==> src/rtl/uart_rx_byte_if.sv <==
// Byte-stream side of uart_rx_byte: serial line in, received byte and status pulses out.
// master = line driver / byte consumer, slave = the receiver itself.
interface uart_rx_byte_if;
   logic       rx;
   logic [7:0] data;
   logic       data_valid;
   logic       frame_err;
   logic       parity_err;
   logic       busy;

   modport master (
      output rx,
      input  data, data_valid, frame_err, parity_err, busy
   );

   modport slave (
      input  rx,
      output data, data_valid, frame_err, parity_err, busy
   );
endinterface

==> src/rtl/uart_rx_byte.sv <==
// 8N1 UART receiver with mid-bit sampling, start-glitch rejection and framing-error detection.
// Define UART_RX_PARITY_EN to switch the frame to 8E1 with a parity check.
module uart_rx_byte #(
   parameter int CLK_FREQ = 50000000,
   parameter int BAUD     = 115200
) (
   input  logic           clk,
   input  logic           rst,
   uart_rx_byte_if.slave  bus
);

   localparam int CPB  = CLK_FREQ / BAUD;
   localparam int HALF = CPB / 2;
   localparam int CW   = $clog2(CPB);
   localparam logic [CW-1:0] CNT_LAST = CW'(CPB - 1);
   localparam logic [CW-1:0] CNT_HALF = CW'(HALF - 1);

   typedef enum logic [2:0] {
      S_IDLE,
      S_START,
      S_DATA,
      S_PARITY,
      S_STOP,
      S_WAIT_HIGH
   } state_t;

   state_t          r_state;
   state_t          w_next;
   logic            r_sync1;
   logic            r_sync2;
   logic [CW-1:0]   r_cnt;
   logic [2:0]      r_bidx;
   logic [7:0]      r_shreg;
   logic [7:0]      r_data;
   logic            r_dv;
   logic            r_fe;

   logic            w_rx_s;
   logic            w_cnt_end;
   logic            w_cnt_half;
   logic            w_cnt_clr;
   logic            w_bidx_clr;
   logic            w_shift;
   logic            w_dv;
   logic            w_fe;

`ifdef UART_RX_PARITY_EN
   logic            r_par;
   logic            r_pe;
   logic            w_par_smp;
   logic            w_pe;
   logic            w_par_bad;
   assign w_par_bad = (^r_shreg) ^ r_par;
`endif

   assign w_rx_s     = r_sync2;
   assign w_cnt_end  = (r_cnt == CNT_LAST);
   assign w_cnt_half = (r_cnt == CNT_HALF);

   always_ff @(posedge clk or negedge rst) begin
      if (!rst) begin
         r_sync1 <= 1'b1;
         r_sync2 <= 1'b1;
      end else begin
         r_sync1 <= bus.rx;
         r_sync2 <= r_sync1;
      end
   end

   always_ff @(posedge clk or negedge rst) begin
      if (!rst) r_state <= S_IDLE;
      else      r_state <= w_next;
   end

   always_comb begin
      w_next = r_state;
      case (r_state)
         S_IDLE:      if (!w_rx_s) w_next = S_START;
         S_START:     if (w_cnt_half) w_next = w_rx_s ? S_IDLE : S_DATA;
`ifdef UART_RX_PARITY_EN
         S_DATA:      if (w_cnt_end && r_bidx == 3'd7) w_next = S_PARITY;
         S_PARITY:    if (w_cnt_end) w_next = S_STOP;
`else
         S_DATA:      if (w_cnt_end && r_bidx == 3'd7) w_next = S_STOP;
`endif
         // A low stop bit parks in WAIT_HIGH so a break never looks like a new start.
         S_STOP:      if (w_cnt_end) w_next = w_rx_s ? S_IDLE : S_WAIT_HIGH;
         S_WAIT_HIGH: if (w_rx_s) w_next = S_IDLE;
         default:     w_next = S_IDLE;
      endcase
   end

   always_comb begin
      w_cnt_clr  = 1'b0;
      w_bidx_clr = 1'b1;
      w_shift    = 1'b0;
      w_dv       = 1'b0;
      w_fe       = 1'b0;
`ifdef UART_RX_PARITY_EN
      w_par_smp  = 1'b0;
      w_pe       = 1'b0;
`endif
      case (r_state)
         S_IDLE:      w_cnt_clr = 1'b1;
         S_START:     w_cnt_clr = w_cnt_half;
         S_DATA: begin
            w_bidx_clr = 1'b0;
            if (w_cnt_end) begin
               w_cnt_clr = 1'b1;
               w_shift   = 1'b1;
            end
         end
`ifdef UART_RX_PARITY_EN
         S_PARITY: begin
            if (w_cnt_end) begin
               w_cnt_clr = 1'b1;
               w_par_smp = 1'b1;
            end
         end
`endif
         S_STOP: begin
            if (w_cnt_end) begin
               w_cnt_clr = 1'b1;
`ifdef UART_RX_PARITY_EN
               if (!w_rx_s)        w_fe = 1'b1;
               else if (w_par_bad) w_pe = 1'b1;
               else                w_dv = 1'b1;
`else
               if (!w_rx_s) w_fe = 1'b1;
               else         w_dv = 1'b1;
`endif
            end
         end
         S_WAIT_HIGH: w_cnt_clr = 1'b1;
         default:     w_cnt_clr = 1'b1;
      endcase
   end

   always_ff @(posedge clk or negedge rst) begin
      if (!rst) begin
         r_cnt   <= '0;
         r_bidx  <= '0;
         r_shreg <= '0;
         r_data  <= '0;
         r_dv    <= 1'b0;
         r_fe    <= 1'b0;
      end else begin
         r_cnt <= w_cnt_clr ? '0 : r_cnt + 1'b1;
         if (w_bidx_clr)   r_bidx <= '0;
         else if (w_shift) r_bidx <= r_bidx + 1'b1;
         if (w_shift) r_shreg[r_bidx] <= w_rx_s;
         if (w_dv)    r_data <= r_shreg;
         r_dv <= w_dv;
         r_fe <= w_fe;
      end
   end

`ifdef UART_RX_PARITY_EN
   always_ff @(posedge clk or negedge rst) begin
      if (!rst) begin
         r_par <= 1'b0;
         r_pe  <= 1'b0;
      end else begin
         if (w_par_smp) r_par <= w_rx_s;
         r_pe <= w_pe;
      end
   end
   assign bus.parity_err = r_pe;
`else
   assign bus.parity_err = 1'b0;
`endif

   assign bus.data       = r_data;
   assign bus.data_valid = r_dv;
   assign bus.frame_err  = r_fe;
   assign bus.busy       = (r_state != S_IDLE);

endmodule

==> src/flat_wrapper.sv <==
// flat-port wrapper written by rule: the top's interface ports become plain ports
module uart_rx_byte_flat 
#(
   parameter int CLK_FREQ = 50000000,
   parameter int BAUD     = 115200
)
  (clk, rst, bus_rx, bus_data, bus_data_valid, bus_frame_err, bus_parity_err, bus_busy);
  uart_rx_byte_if bus_i ();
  input  logic clk;
  input  logic rst;
  input wire logic [$bits(bus_i.rx)-1:0] bus_rx;
  output wire logic [$bits(bus_i.data)-1:0] bus_data;
  output wire logic [$bits(bus_i.data_valid)-1:0] bus_data_valid;
  output wire logic [$bits(bus_i.frame_err)-1:0] bus_frame_err;
  output wire logic [$bits(bus_i.parity_err)-1:0] bus_parity_err;
  output wire logic [$bits(bus_i.busy)-1:0] bus_busy;
  assign bus_i.rx = bus_rx;
  assign bus_data = bus_i.data;
  assign bus_data_valid = bus_i.data_valid;
  assign bus_frame_err = bus_i.frame_err;
  assign bus_parity_err = bus_i.parity_err;
  assign bus_busy = bus_i.busy;
  uart_rx_byte #(.CLK_FREQ(CLK_FREQ), .BAUD(BAUD)) u_core (.clk(clk), .rst(rst), .bus(bus_i));
endmodule
==> config.mk <==
export PLATFORM = asap7
export DESIGN_NAME = uart_rx_byte_flat
export DESIGN_NICKNAME = d
export VERILOG_FILES = /design/src/rtl/uart_rx_byte_if.sv /design/src/rtl/uart_rx_byte.sv /design/src/flat_wrapper.sv
export SDC_FILE = /design/constraint.sdc
export NUM_CORES = 1
export LEC_CHECK = 0
export BUFFER_PORTS_ARGS = -buffer_cell BUFx2_ASAP7_75t_R
export CAP_MARGIN = 15
export CELL_PAD_IN_SITES_DETAIL_PLACEMENT = 0
export CELL_PAD_IN_SITES_GLOBAL_PLACEMENT = 2
export CORE_MARGIN = 1
export CORE_UTILIZATION = 44
export CORNER = WC
export CTS_CLUSTER_DIAMETER = 30
export DETAILED_ROUTE_END_ITERATION = 12
export PLACE_DENSITY = 0.83
export SLEW_MARGIN = 25
export SYNTH_ARGS = -nofsm -noshare
export SYNTH_HDL_FRONTEND = slang
export SYNTH_SLANG_ARGS = --single-unit
==> constraint.sdc <==
# times in ps, capacitances in fF
create_clock -name clk -period 1265 [get_ports clk]
set_input_delay 0 -clock clk [delete_from_list [all_inputs] [get_ports clk]]
set_output_delay 0 -clock clk [all_outputs]
set_load 2 [all_outputs]
Word level (Yosys, flattened, before mapping)
Cells that the tools add are included.

Flip-flop bits (word level): 35. Input bits: 3. Output and inout port bits: 12. Logic and storage cells: 55.

Add/sub/neg operators: 2. Order comparisons: 2. Equality and inequality tests: 13. Muxes and demuxes: 23. Reductions and logical operators: 6.

Operators with widths (count): 3-bit 2-to-1 mux (8); 3-bit case mux with 5 select lines (1); 2-bit by 1-bit inequality test with 1-bit output (second input constant) (5); 9-bit by 1-bit adder with 9-bit output (second input constant) (1); 3-bit == test (second input constant) (3); 9-bit by 8-bit == test with 1-bit output (second input constant) (1); 9-bit == test (second input constant) (1); 1-bit 2-to-1 mux (9); 9-bit 2-to-1 mux (1); 8-bit bitwise mux (1); 5-bit AND reduction (1); 3-bit by 4-bit < comparator with 1-bit output (second input constant) (1); 3-bit by 1-bit adder with 3-bit output (second input constant) (1); 1-bit demux with 3-bit select (1); 3-bit by 1-bit == test with 1-bit output (second input constant) (1); 3-bit by 2-bit == test with 1-bit output (second input constant) (1); 3-bit by 1-bit greater-or-equal comparator with 1-bit output (second input constant) (1); 3-bit logical NOT (1); 3-bit nonzero test (1); 1-bit logical AND (2); 2-bit 2-to-1 mux (1); 2-bit inequality test (second input constant) (1); 1-bit case mux with 2 select lines (1); 2-bit OR reduction (1).

Longest topological paths before layout
Gate-level depths: netlist (run 1).

Depth after elaboration: 5. Gate-level depth with buffers: 8. Mapped depth without buffers: 5.

Least setup slack after synthesis (run 1)
Ideal clock, no wire load.

Path kind: register -> register. From: register u_core.r_cnt[0]. To: register u_core.r_bidx[2]. Library setup time: 10.6 ps. Arrival time: 464.2 ps. Required time: 1254.4 ps. Slack: 790.2 ps. Cell stages (with the launch flop): 9. Buffers on the path: 3. Period minus slack after synthesis: 474.8 ps. Path through: DFFASRHQNx1 OR2x2 OR5x1 BUFx6f OA211x2 OR2x2 BUFx6f OA211x2 BUFx6f.

Longest elaborated chain between the ends: 4.

Ends and longest elaborated chain: start, declared (line uart_rx_byte.sv:31) `logic [CW-1:0] r_cnt;`; start signal, assigned (line uart_rx_byte.sv:148) `r_cnt <= w_cnt_clr ? '0 : r_cnt + 1'b1;`; 9-bit == test (line uart_rx_byte.sv:57) `assign w_cnt_end = (r_cnt == CNT_LAST);`; 1-bit 2-to-1 mux (line uart_rx_byte.sv:108) `if (w_cnt_end) begin`; 1-bit 2-to-1 mux (line uart_rx_byte.sv:103) `case (r_state)`; 2-bit by 1-bit inequality test with 1-bit output (no source line); end signal, assigned (line uart_rx_byte.sv:150) `else if (w_shift) r_bidx <= r_bidx + 1'b1;`; end, declared (line uart_rx_byte.sv:32) `logic [2:0] r_bidx;`.

Every way passes these cells. A chain may end at the register's enable or synchronous reset.

Worst setup path after layout (run 1)
From: register u_core.r_cnt[0]. To: register u_core.r_shreg[0].

Longest elaborated chain between the ends: 3.

Ends and longest elaborated chain: 9-bit == test (line uart_rx_byte.sv:57); 1-bit 2-to-1 mux (line uart_rx_byte.sv:108); 1-bit 2-to-1 mux (line uart_rx_byte.sv:103); end signal, assigned by index (line uart_rx_byte.sv:151) `if (w_shift) r_shreg[r_bidx] <= w_rx_s;`; end, declared (line uart_rx_byte.sv:33) `logic [7:0] r_shreg;`.

Every way passes these cells.

==> results of run 1 <==
[power by group]
| group | switching (mW) | total [mW] | internal, mW |
|---|---|---|---|
| combinational | 0.00129 | 0.00214 | 0.000590 |
| sequential | 0.000219 | 0.0151 | 0.0149 |
| clock | 0.00799 | 0.0158 | 0.00782 |
[registers in the layout (all words and copies together), names as in the netlist]
register	cells
u_core.bus.frame_err	1
u_core.r_sync2	1
u_core.r_state	3
u_core.r_shreg	8
u_core.r_cnt	9
u_core.r_bidx	3
u_core.bus.data	8
u_core.r_sync1	1
u_core.bus.data_valid	1
[worst min-delay path by stage]
stage / startpoint / endpoint / cells past startpoint
2_1_floorplan: rst / u_core.r_sync1$_DFF_PN1_ / 0
3_3_place_gp: bus_rx / u_core.r_sync1$_DFF_PN1_ / 1
3_5_place_dp: bus_rx / u_core.r_sync1$_DFF_PN1_ / 1
4_1_cts: rst / u_core.r_sync2$_DFF_PN1_ / 6
5_1_grt: rst / u_core.r_sync1$_DFF_PN1_ / 6
6_report: rst / u_core.r_sync1$_DFF_PN1_ / 6
[cells in the final DEF (no fill, tap or decap)]
cell type / instances
AND2x2: 12
AND3x1: 10
AND5x1: 1
AO21x1: 3
AO31x2: 1
AOI21x1: 17
BUFx10: 1
BUFx2: 28
BUFx6f: 2
BUFx8: 1
DFFASRHQNx1: 35
INVx1: 23
INVx2: 1
NAND2x1: 11
NOR2x1: 11
OA211x2: 3
OA21x2: 11
OA31x2: 2
OAI21x1: 2
OR2x2: 8
OR2x4: 1
OR3x1: 6
OR4x1: 2
OR4x2: 2
OR5x1: 1
OR5x2: 1
TIEHIx1: 35
TIELOx1: 1
XNOR2x2: 2
XOR2x2: 1
[cell usage after synthesis]
library cell / number
BUFx4: 1
INVx1: 23
OR4x2: 2
XOR2x2: 1
OA21x2: 11
AOI21x1: 17
AO21x1: 3
XNOR2x2: 2
OA31x2: 2
BUFx4f: 1
INVx2: 1
OR5x2: 1
BUFx6f: 3
DFFASRHQNx1: 35
BUFx3: 1
OR2x4: 1
AND2x2: 12
OAI21x1: 2
AND3x1: 10
OR4x1: 2
AO31x2: 1
AND5x1: 1
OR2x2: 8
BUFx2: 6
TIELOx1: 1
NAND2x1: 11
TIEHIx1: 1
NOR2x1: 11
OA211x2: 3
OR5x1: 1
OR3x1: 6
[logic make-up after synthesis]
group / after synthesis
simple gates: 66
flops: 35
other cells: 2
xor+xnor: 3
compound gates: 39
buf+inv: 36
[critical path, cell delays in order (launching register included)]
cell,delay (ps)
DFFASRHQNx1,127
OR2x2,47
OR5x1,108
OR4x2,103
OA21x2,49
AOI21x1,18
[stage by stage]
stage	util, %	power, mW
2_1_floorplan	-	0.0166
3_3_place_gp	50.7	0.0171
3_5_place_dp	50.7	0.0171
4_1_cts	53.2	0.0332
5_1_grt	53.7	0.0342
6_report	53.7	0.0331
[layer usage]
layer | track usage, % | up-vias | share of wire [%] | wire (um)
M5 | 1.92 | 0 | 2.5 | 10
M1 | - | 653 | - | -
M3 | 10.8 | 63 | 51 | 203
M6 | 0 | 0 | 0 | 0
M2 | 12.0 | 910 | 41 | 165
M7 | 0 | - | 0 | 0
M4 | 1.76 | 11 | 5.2 | 21
[cell type report]
type / instances / area, um2 / share of cell area [%]
Clock buffer: 7 / 0.744 / 2.37
Inverter: 24 / 1.06 / 3.40
Multi-Input combinational cell: 108 / 11.1 / 35.4
Sequential cell: 35 / 13.3 / 42.3
Tap cell: 56 / 1.63 / 5.21
Tie cell: 36 / 1.57 / 5.02
Timing Repair Buffer: 25 / 1.97 / 6.28
[repair_timing]
item                       4_1_cts  5_1_grt
gates resized for setup          0        0
hold endpoints to repair        36        0
hold buffers                    10        0
setup endpoints to repair        0        0
==> metrics.txt, run 1 <==
clock-pin slew on the worst setup and hold paths 48 ps; Max Slew Vio Count 0; #FFs+latches synth 35; run status complete, no violations; I/O pin cnt 15; Design Area, Final 31.3 um2; VDD IR max 0.380 mV; vias per inst around 5.6; setup-violating endpoint count in the final report 0; synth top area cells DFFASRHQNx1, AOI21x1, OA21x2; GRT Total Usage 5.40%; IO buf count 13; largest family of logic cells by synthesized area simple AND/OR/NAND/NOR gates; reg2reg setup slack ~780 ps; post-synthesis compound-gate area fraction 17.3%; Yosys top cell by area DFFASRHQNx1; period utilization 38.6%; final non-filler cell total around 290; Clock Latency Late Sink 76 ps; # H-tree levels 2; CTS Buffer Depth 2; adder-cell share of the synthesized area 0%; worst setup path category register to register; die area 95.8 um2; CP required 1306 ps; Core ar. 58.4 um2; setup bufs post-CTS 0; largest net degree at the start of global routing 34; Yosys top cell area share 49.7%; CP Data Arrival Time 530 ps; first-pass GRT wire length 671 um; Hold Slack between 10 and 15 ps; Peak Freq 2050 MHz; count of final hold-check violations 0; Syn Std Cell Area 26.7 um2; gr ovfl total 0; Slew headroom 34.1%; vias in the first global route 1487; share of layout cells above drive strength 1 32.8%; Synth Instances approximately 180; Critical Path Start u_core.r_cnt[0]$_DFF_PN0_; Routed Antenna Nets 0; DR iter-0 viols 28; simple-gate portion of the synthesized area approximately 22%; DP Wirelength 294 um; R2R cell count 5; worst setup path endpoint u_core.r_shreg[0]$_DFFE_PN0P_; Synthesis Warnings 1; Clock Sink Count 35; CTS tree done; Mean Syn Cell Area between 0.1 and 0.15 um2; antenna cells 0; Post-Route WL approximately 400 um; Worst Tran Pin Value 211 ps; reg2reg start u_core.r_cnt[0]$_DFF_PN0_; Period minus WS final 489 ps; placement-stage worst setup slack 786 ps; cts bufs inserted 5; root buf cell BUFx2; Residual DRC 0; row count 28; Area Overhead vs Synth 17.4%; RSZ-0062 raised after global routing false; Setup TNS 0 ps; XOR/XNOR Fraction of Synth Area 1.80%; Pwr Density 1060 nW/um2; routability congestion estimate 0.542; placed cell areas 29.6 um2; DR pass1 iterations 2; Yosys cell types 31; layout filler cell count 298; reg2reg end u_core.r_shreg[0]$_DFFE_PN0P_; setup skew after layout 7.19 ps; hold crit path type input pin to async pin; die width 9.79 um; fin nets 238; Worst setup EP type register; vias 1637; standby leakage power 339 nW; Critical Path Start Type register; placed cells between 200 and 300; Starting Density 45.7%; min setup slack post-route 776 ps; critical path fanouts, max 8; Wirelength per Cell around 1.4 um; height of the die roughly 10 um; max cap viols 0; sequential cell area fraction in the yosys report 49.7%
No activity file was read; power rests on OpenSTA's default activity.
==> run 2: changes to the inputs <==
- CORE_UTILIZATION: 44 -> 41
- PLACE_DENSITY: 0.83 -> 0.78
- clock period: 1265 -> 482 ps (I/O delays scaled with it)
==> metrics.txt, run 2 (synthesis gave the netlist of run 1 again) <==
min setup slack post-route 28.3 ps (-748 ps); vias per inst 5.65 (+0.40%); standby leakage power 354 nW (+4.4%); hold path cells 5; setup-violating endpoint count in the final report 0 (unchanged); DP Wirelength 333 um (+13%); R2R cell count 5 (unchanged); layout filler cell count 373 (+25%); CP Data Arrival Time 501 ps (-29 ps); Clock Latency Late Sink 76 ps (about the same); Core ar. 62.6 um2 (+7.2%); # H-tree levels 2 (unchanged); Util after Layout 51.2% (-2.5 points); GRT Total Usage 5.53% (+0.13 points); Clock Sink Count 35 (unchanged); setup skew after layout 7.13 ps (-0.0589 ps); CTS tree done; IO buf count 13 (unchanged); I/O pin cnt 15 (unchanged); clock-pin slew on the worst setup and hold paths 51 ps (+3 ps); Wirelength per Cell 1.43 um (+3.7%); post-CTS sizing 0 (unchanged); share of layout cells above drive strength 1 34.2% (+1.4 points); max cap viols 0 (unchanged); VDD IR max 1.22 mV (+220%); Worst Tran Pin Value 109 ps (-102 ps); run status complete, no violations; Pwr Density 3000 nW/um2 (+180%); count of final hold-check violations 0 (unchanged); most frequent cells in the layout DFFASRHQNx1, TIEHIx1, BUFx2; CP required 529 ps (-777 ps); most flop-heavy register u_core.r_cnt; Post-Route WL 426 um (+6.2%); vias in the first global route 1635 (+10%); Combinational Power Share 6.1% (-0.4 points); Routed Antenna Nets 0 (unchanged); CTS Buffer Depth 2 (unchanged); worst setup path category register to register; reg2reg end u_core.r_shreg[1]$_DFFE_PN0P_; hold crit path type input pin to register; reg2reg setup slack 28 ps (-748 ps); placement-stage worst setup slack 37.5 ps (-749 ps); Clock power frac 53.2% (+5.4 points); die area 101 um2 (+5.8%); reg2reg start u_core.r_cnt[7]$_DFF_PN0_; DR iter-0 viols 25 (-11%); RSZ-0062 raised after global routing false; gr ovfl total 0 (unchanged); DR pass1 iterations 2 (unchanged); period utilization 94.1% (+56 points); Residual DRC 0 (unchanged); largest net degree at the start of global routing 16 (-53%); Setup TNS 0 ps (unchanged); number of flip-flops in the largest register 9 (unchanged); critical path fanouts, max 8 (unchanged); antenna cells 0 (unchanged); row count 29 (+3.6%); die width 10.1 um (+2.9%); Period minus WS final 454 ps (-34.9 ps); Worst setup EP type register; Area Overhead vs Synth 20.0%; Pint 69.4 uW (+200%); first-pass GRT wire length 710 um (+5.8%); Sw Pwr 26.5 uW (+180%); Critical Path Start Type register; Starting Density 42.7% (-3.1 points); sequential cell area 13.3 um2 (unchanged); fin nets 242 (+1.7%); total power 96.2 uW (+190%); cts bufs inserted 5 (unchanged); Peak Freq 2200 MHz (+7.7%); Reg power frac 40.6% (-5.1 points); Slew headroom 65.9% (+32 points); hold path endpoint u_core.r_sync1$_DFF_PN1_; Sw Share 27.5% (-1.2 points); multi-input logic area 11.1 um2 (unchanged); routability congestion estimate 0.511 (-5.7%); worst hold start bus_rx; Max Slew Vio Count 0 (unchanged); height of the die 10.1 um (+2.9%); vias 1683 (+2.8%); root buf cell BUFx2
==> run 2: power by group through the flow <==
| stage | logic [mW] | clock network (mW) | registers (mW) |
|---|---|---|---|
| floorplan | 0.00259 | 0 | 0.0405 |
| global placement | 0.00409 | 0 | 0.0405 |
| detailed placement | 0.00493 | 0 | 0.0405 |
| CTS | 0.00586 | 0.0520 | 0.0391 |
| global route | 0.00633 | 0.0537 | 0.0391 |
| finish | 0.00591 | 0.0512 | 0.0391 |
==> run 2: per-layer routing <==
metal  routed length (um)  global-route usage [%]
M2                    158                    10.6
M3                    235                    12.6
M4                     21                    1.78
M5                     10                    1.65
M6                      0                       0
M7                      0                       0
==> run 2: worst max-delay path: stages (launching register included) <==
cell and delay [ps]:
DFFASRHQNx1 102, OR2x2 42, OR5x1 106, OR4x2 103, OA21x2 50, AOI21x1 19
==> run 2: cell type report <==
type                    instances  area share, %
clock buffers                   8           3.05
inverters                      24           3.32
multi-input cells             108           34.6
flip-flops and latches         35           41.4
well taps                      58           5.28
tie cells                      36           4.91
repair buffers                 29           7.42
==> run 2: worst max path at each step <==
| stage | to | slack [ps] | from | depth (start not counted) |
|---|---|---|---|---|
| floorplan | u_core.r_bidx[2]$_DFFE_PN0P_ | 7 | u_core.r_cnt[0]$_DFF_PN0_ | 8 |
| global placement | u_core.r_shreg[1]$_DFFE_PN0P_ | 42 | u_core.r_cnt[7]$_DFF_PN0_ | 5 |
| detailed placement | u_core.r_shreg[1]$_DFFE_PN0P_ | 38 | u_core.r_cnt[7]$_DFF_PN0_ | 5 |
| CTS | u_core.r_shreg[1]$_DFFE_PN0P_ | 30 | u_core.r_cnt[7]$_DFF_PN0_ | 5 |
| global route | u_core.r_shreg[1]$_DFFE_PN0P_ | 19 | u_core.r_cnt[7]$_DFF_PN0_ | 5 |
| finish | u_core.r_shreg[1]$_DFFE_PN0P_ | 28 | u_core.r_cnt[7]$_DFF_PN0_ | 5 |
==> run 2: timing repair <==
item | 4_1_cts | 5_1_grt
hold endpoints to repair | 36 | 0
setup buffers | 0 | 0
hold buffers | 9 | 0
==> run 2: per-stage QoR <==
stage / instance area (um2) / hold WS (ps) / std cells
floorplan: 28.2 / -42.8 / 215
global placement: 30.0 / 7.02 / 279
detailed placement: 30.4 / 3.23 / 281
CTS: 32.0 / 16.8 / 298
global route: 32.0 / 15.7 / 298
finish: 32.0 / 19.6 / 298
==> run 3: changes to the inputs <==
- CORE_MARGIN: 1 -> 2
==> metrics.txt, run 3 (synthesis gave the netlist of run 1 again) <==
run status complete, no violations; crit path cell chain OR2x2, OR5x1, OR4x2, OA21x2, AOI21x1; row count 29 (unchanged); cts bufs inserted 5 (unchanged); period utilization 94.5% (+0.37 points); clock-pin slew on the worst setup and hold paths 49 ps (-2 ps); setup skew after layout 7.70 ps (+0.569 ps); layout filler cell count 357 (-4.3%); Core ar. 62.6 um2 (unchanged); post-CTS sizing 0 (unchanged); Clock Sink Count 35 (unchanged); antenna cells 0 (unchanged); DR iter-0 viols 18 (-28%); # H-tree levels 2 (unchanged); Setup TNS 0 ps (unchanged); max cap viols 0 (unchanged); Peak Freq 2200 MHz (-0.39%); Largest delay share family, worst path simple AND/OR/NAND/NOR gates; Max Slew Vio Count 0 (unchanged); vias in the first global route 1604 (-1.9%); crit-path max cell delay 106 ps (about the same); Worst Tran Pin Value 114 ps (+4.35 ps); Starting Density 42.7% (unchanged); setup-violating endpoint count in the final report 0 (unchanged); reg2reg setup slack 27 ps (-2 ps); standby leakage power 346 nW (-2.1%); Clock Latency Late Sink 76 ps (about the same); DR WL M3 236 um (+0.43%); GRT Total Usage 3.87% (-1.7 points); reg2reg end u_core.r_shreg[2]$_DFFE_PN0P_; number of flip-flops in the largest register 9 (unchanged); critical path fanouts, max 8 (unchanged); Wirelength per Cell 1.50 um (+4.7%); vias per inst 5.66 (+0.20%); Slowest-stage cell, CP OR5x1; CTS tree done; reg2reg start u_core.r_cnt[7]$_DFF_PN0_; M2 WL 175 um (+11%); die area 146 um2 (+44%); gr ovfl total 0 (unchanged); Period minus WS final 455 ps (+1.78 ps); Critical Path Start Type register; min setup slack post-route 26.5 ps (-1.78 ps); Routed Antenna Nets 0 (unchanged); most frequent cells in the layout DFFASRHQNx1, TIEHIx1, BUFx2; die width 12.1 um (+20%); setup bufs post-CTS 0 (unchanged); placement-stage worst setup slack 37.7 ps (+0.223 ps); CTS Buffer Depth 2 (unchanged); sequential cell area 13.3 um2 (unchanged); Residual DRC 0 (unchanged); DR pass1 iterations 2 (unchanged); M4 WL 25 um (+19%); largest net degree at the start of global routing 17 (+1); most flop-heavy register u_core.r_cnt; share of layout cells above drive strength 1 33.6% (-0.55 points); Crit path buffers/inverters 0 (unchanged); worst setup path category register to register; hold crit path type input pin to async pin; CP required 527 ps (-2 ps); DP Wirelength 347 um (+4.0%); I/O pin cnt 15 (unchanged); Post-Route WL 443 um (+4.0%); R2R cell count 5 (unchanged); count of final hold-check violations 0 (unchanged); Slew headroom 64.5% (-1.4 points); VDD IR max 0.963 mV (-21%); root buf cell BUFx2; IO buf count 13 (unchanged); multi-input logic area 11.1 um2 (unchanged); fin nets 241 (-0.41%); vias 1675 (-0.48%); Worst setup EP type register; Area Overhead vs Synth 18.7%; RSZ-0062 raised after global routing false; first-pass GRT wire length 759 um (+6.9%); routability congestion estimate 0.524 (+2.4%); Pwr Density 2730 nW/um2 (-9.2%); height of the die 12.1 um (+20%); CP Data Arrival Time 500 ps (about the same)
==> run 3: cell count changes in the layout (fill, tap and decap cells not counted) <==
cell    previous run  this run
BUFx6f             0         1
BUFx8              0         1
BUFx2             32        31
BUFx10             5         2
==> run 3: final cells by class <==
cell class | count | area share [%]
Multi-Input combinational cell | 108 | 35.0
Tie cell | 36 | 4.97
Clock buffer | 7 | 2.35
Sequential cell | 35 | 41.9
Tap cell | 58 | 5.34
Inverter | 24 | 3.36
Timing Repair Buffer | 28 | 7.09
==> run 3: report_power, final <==
group	total (mW)	switching, mW	leakage, nW	internal (mW)
clock	0.0415	0.0210	12.3	0.0205
sequential	0.0391	0.0000867	68.2	0.0390
combinational	0.00569	0.00385	266	0.00158
==> run 3: metal layers <==
metal  GRT usage [%]  up-vias  share of wire [%]
M3              8.24       51                 53
M1                 -      659                  -
M4              1.43       12                5.6
M2              8.19      953                 40
M6                 0        0                  0
M5             0.831        0                1.4
M7                 0        -                  0
==> run 3: worst max-delay path by stage <==
stage,startpoint,endpoint,cells past startpoint
floorplan,u_core.r_cnt[0]$_DFF_PN0_,u_core.r_bidx[2]$_DFFE_PN0P_,8
global placement,u_core.r_cnt[7]$_DFF_PN0_,u_core.r_shreg[2]$_DFFE_PN0P_,5
detailed placement,u_core.r_cnt[0]$_DFF_PN0_,u_core.r_shreg[0]$_DFFE_PN0P_,5
CTS,u_core.r_cnt[0]$_DFF_PN0_,u_core.r_shreg[2]$_DFFE_PN0P_,5
global route,u_core.r_cnt[0]$_DFF_PN0_,u_core.r_shreg[1]$_DFFE_PN0P_,5
finish,u_core.r_cnt[7]$_DFF_PN0_,u_core.r_shreg[2]$_DFFE_PN0P_,5
==> run 3: worst reg2reg max path, stage by stage, from the launching register on <==
cell and delay, ps:
DFFASRHQNx1 101, OR2x2 42, OR5x1 106, OR4x2 105, OA21x2 53, AOI21x1 18
==> run 3: timing repair <==
action | CTS | global route
setup endpoints to repair | 0 | 0
hold buffers | 8 | 0
endpoints found under the hold margin | 36 | 0
==> run 3: through the flow <==
stage	total power [mW]	util [%]	instances	cell area [um2]	hold slack, ps
detailed placement	0.0453	48.5	281	30.4	5.82
finish	0.0863	50.6	296	31.7	6.89
CTS	0.0871	50.6	296	31.7	4.52
global placement	0.0446	47.9	279	30.0	7.17
global route	0.0897	50.6	296	31.7	3.97
floorplan	0.0431	-	215	28.2	-42.8
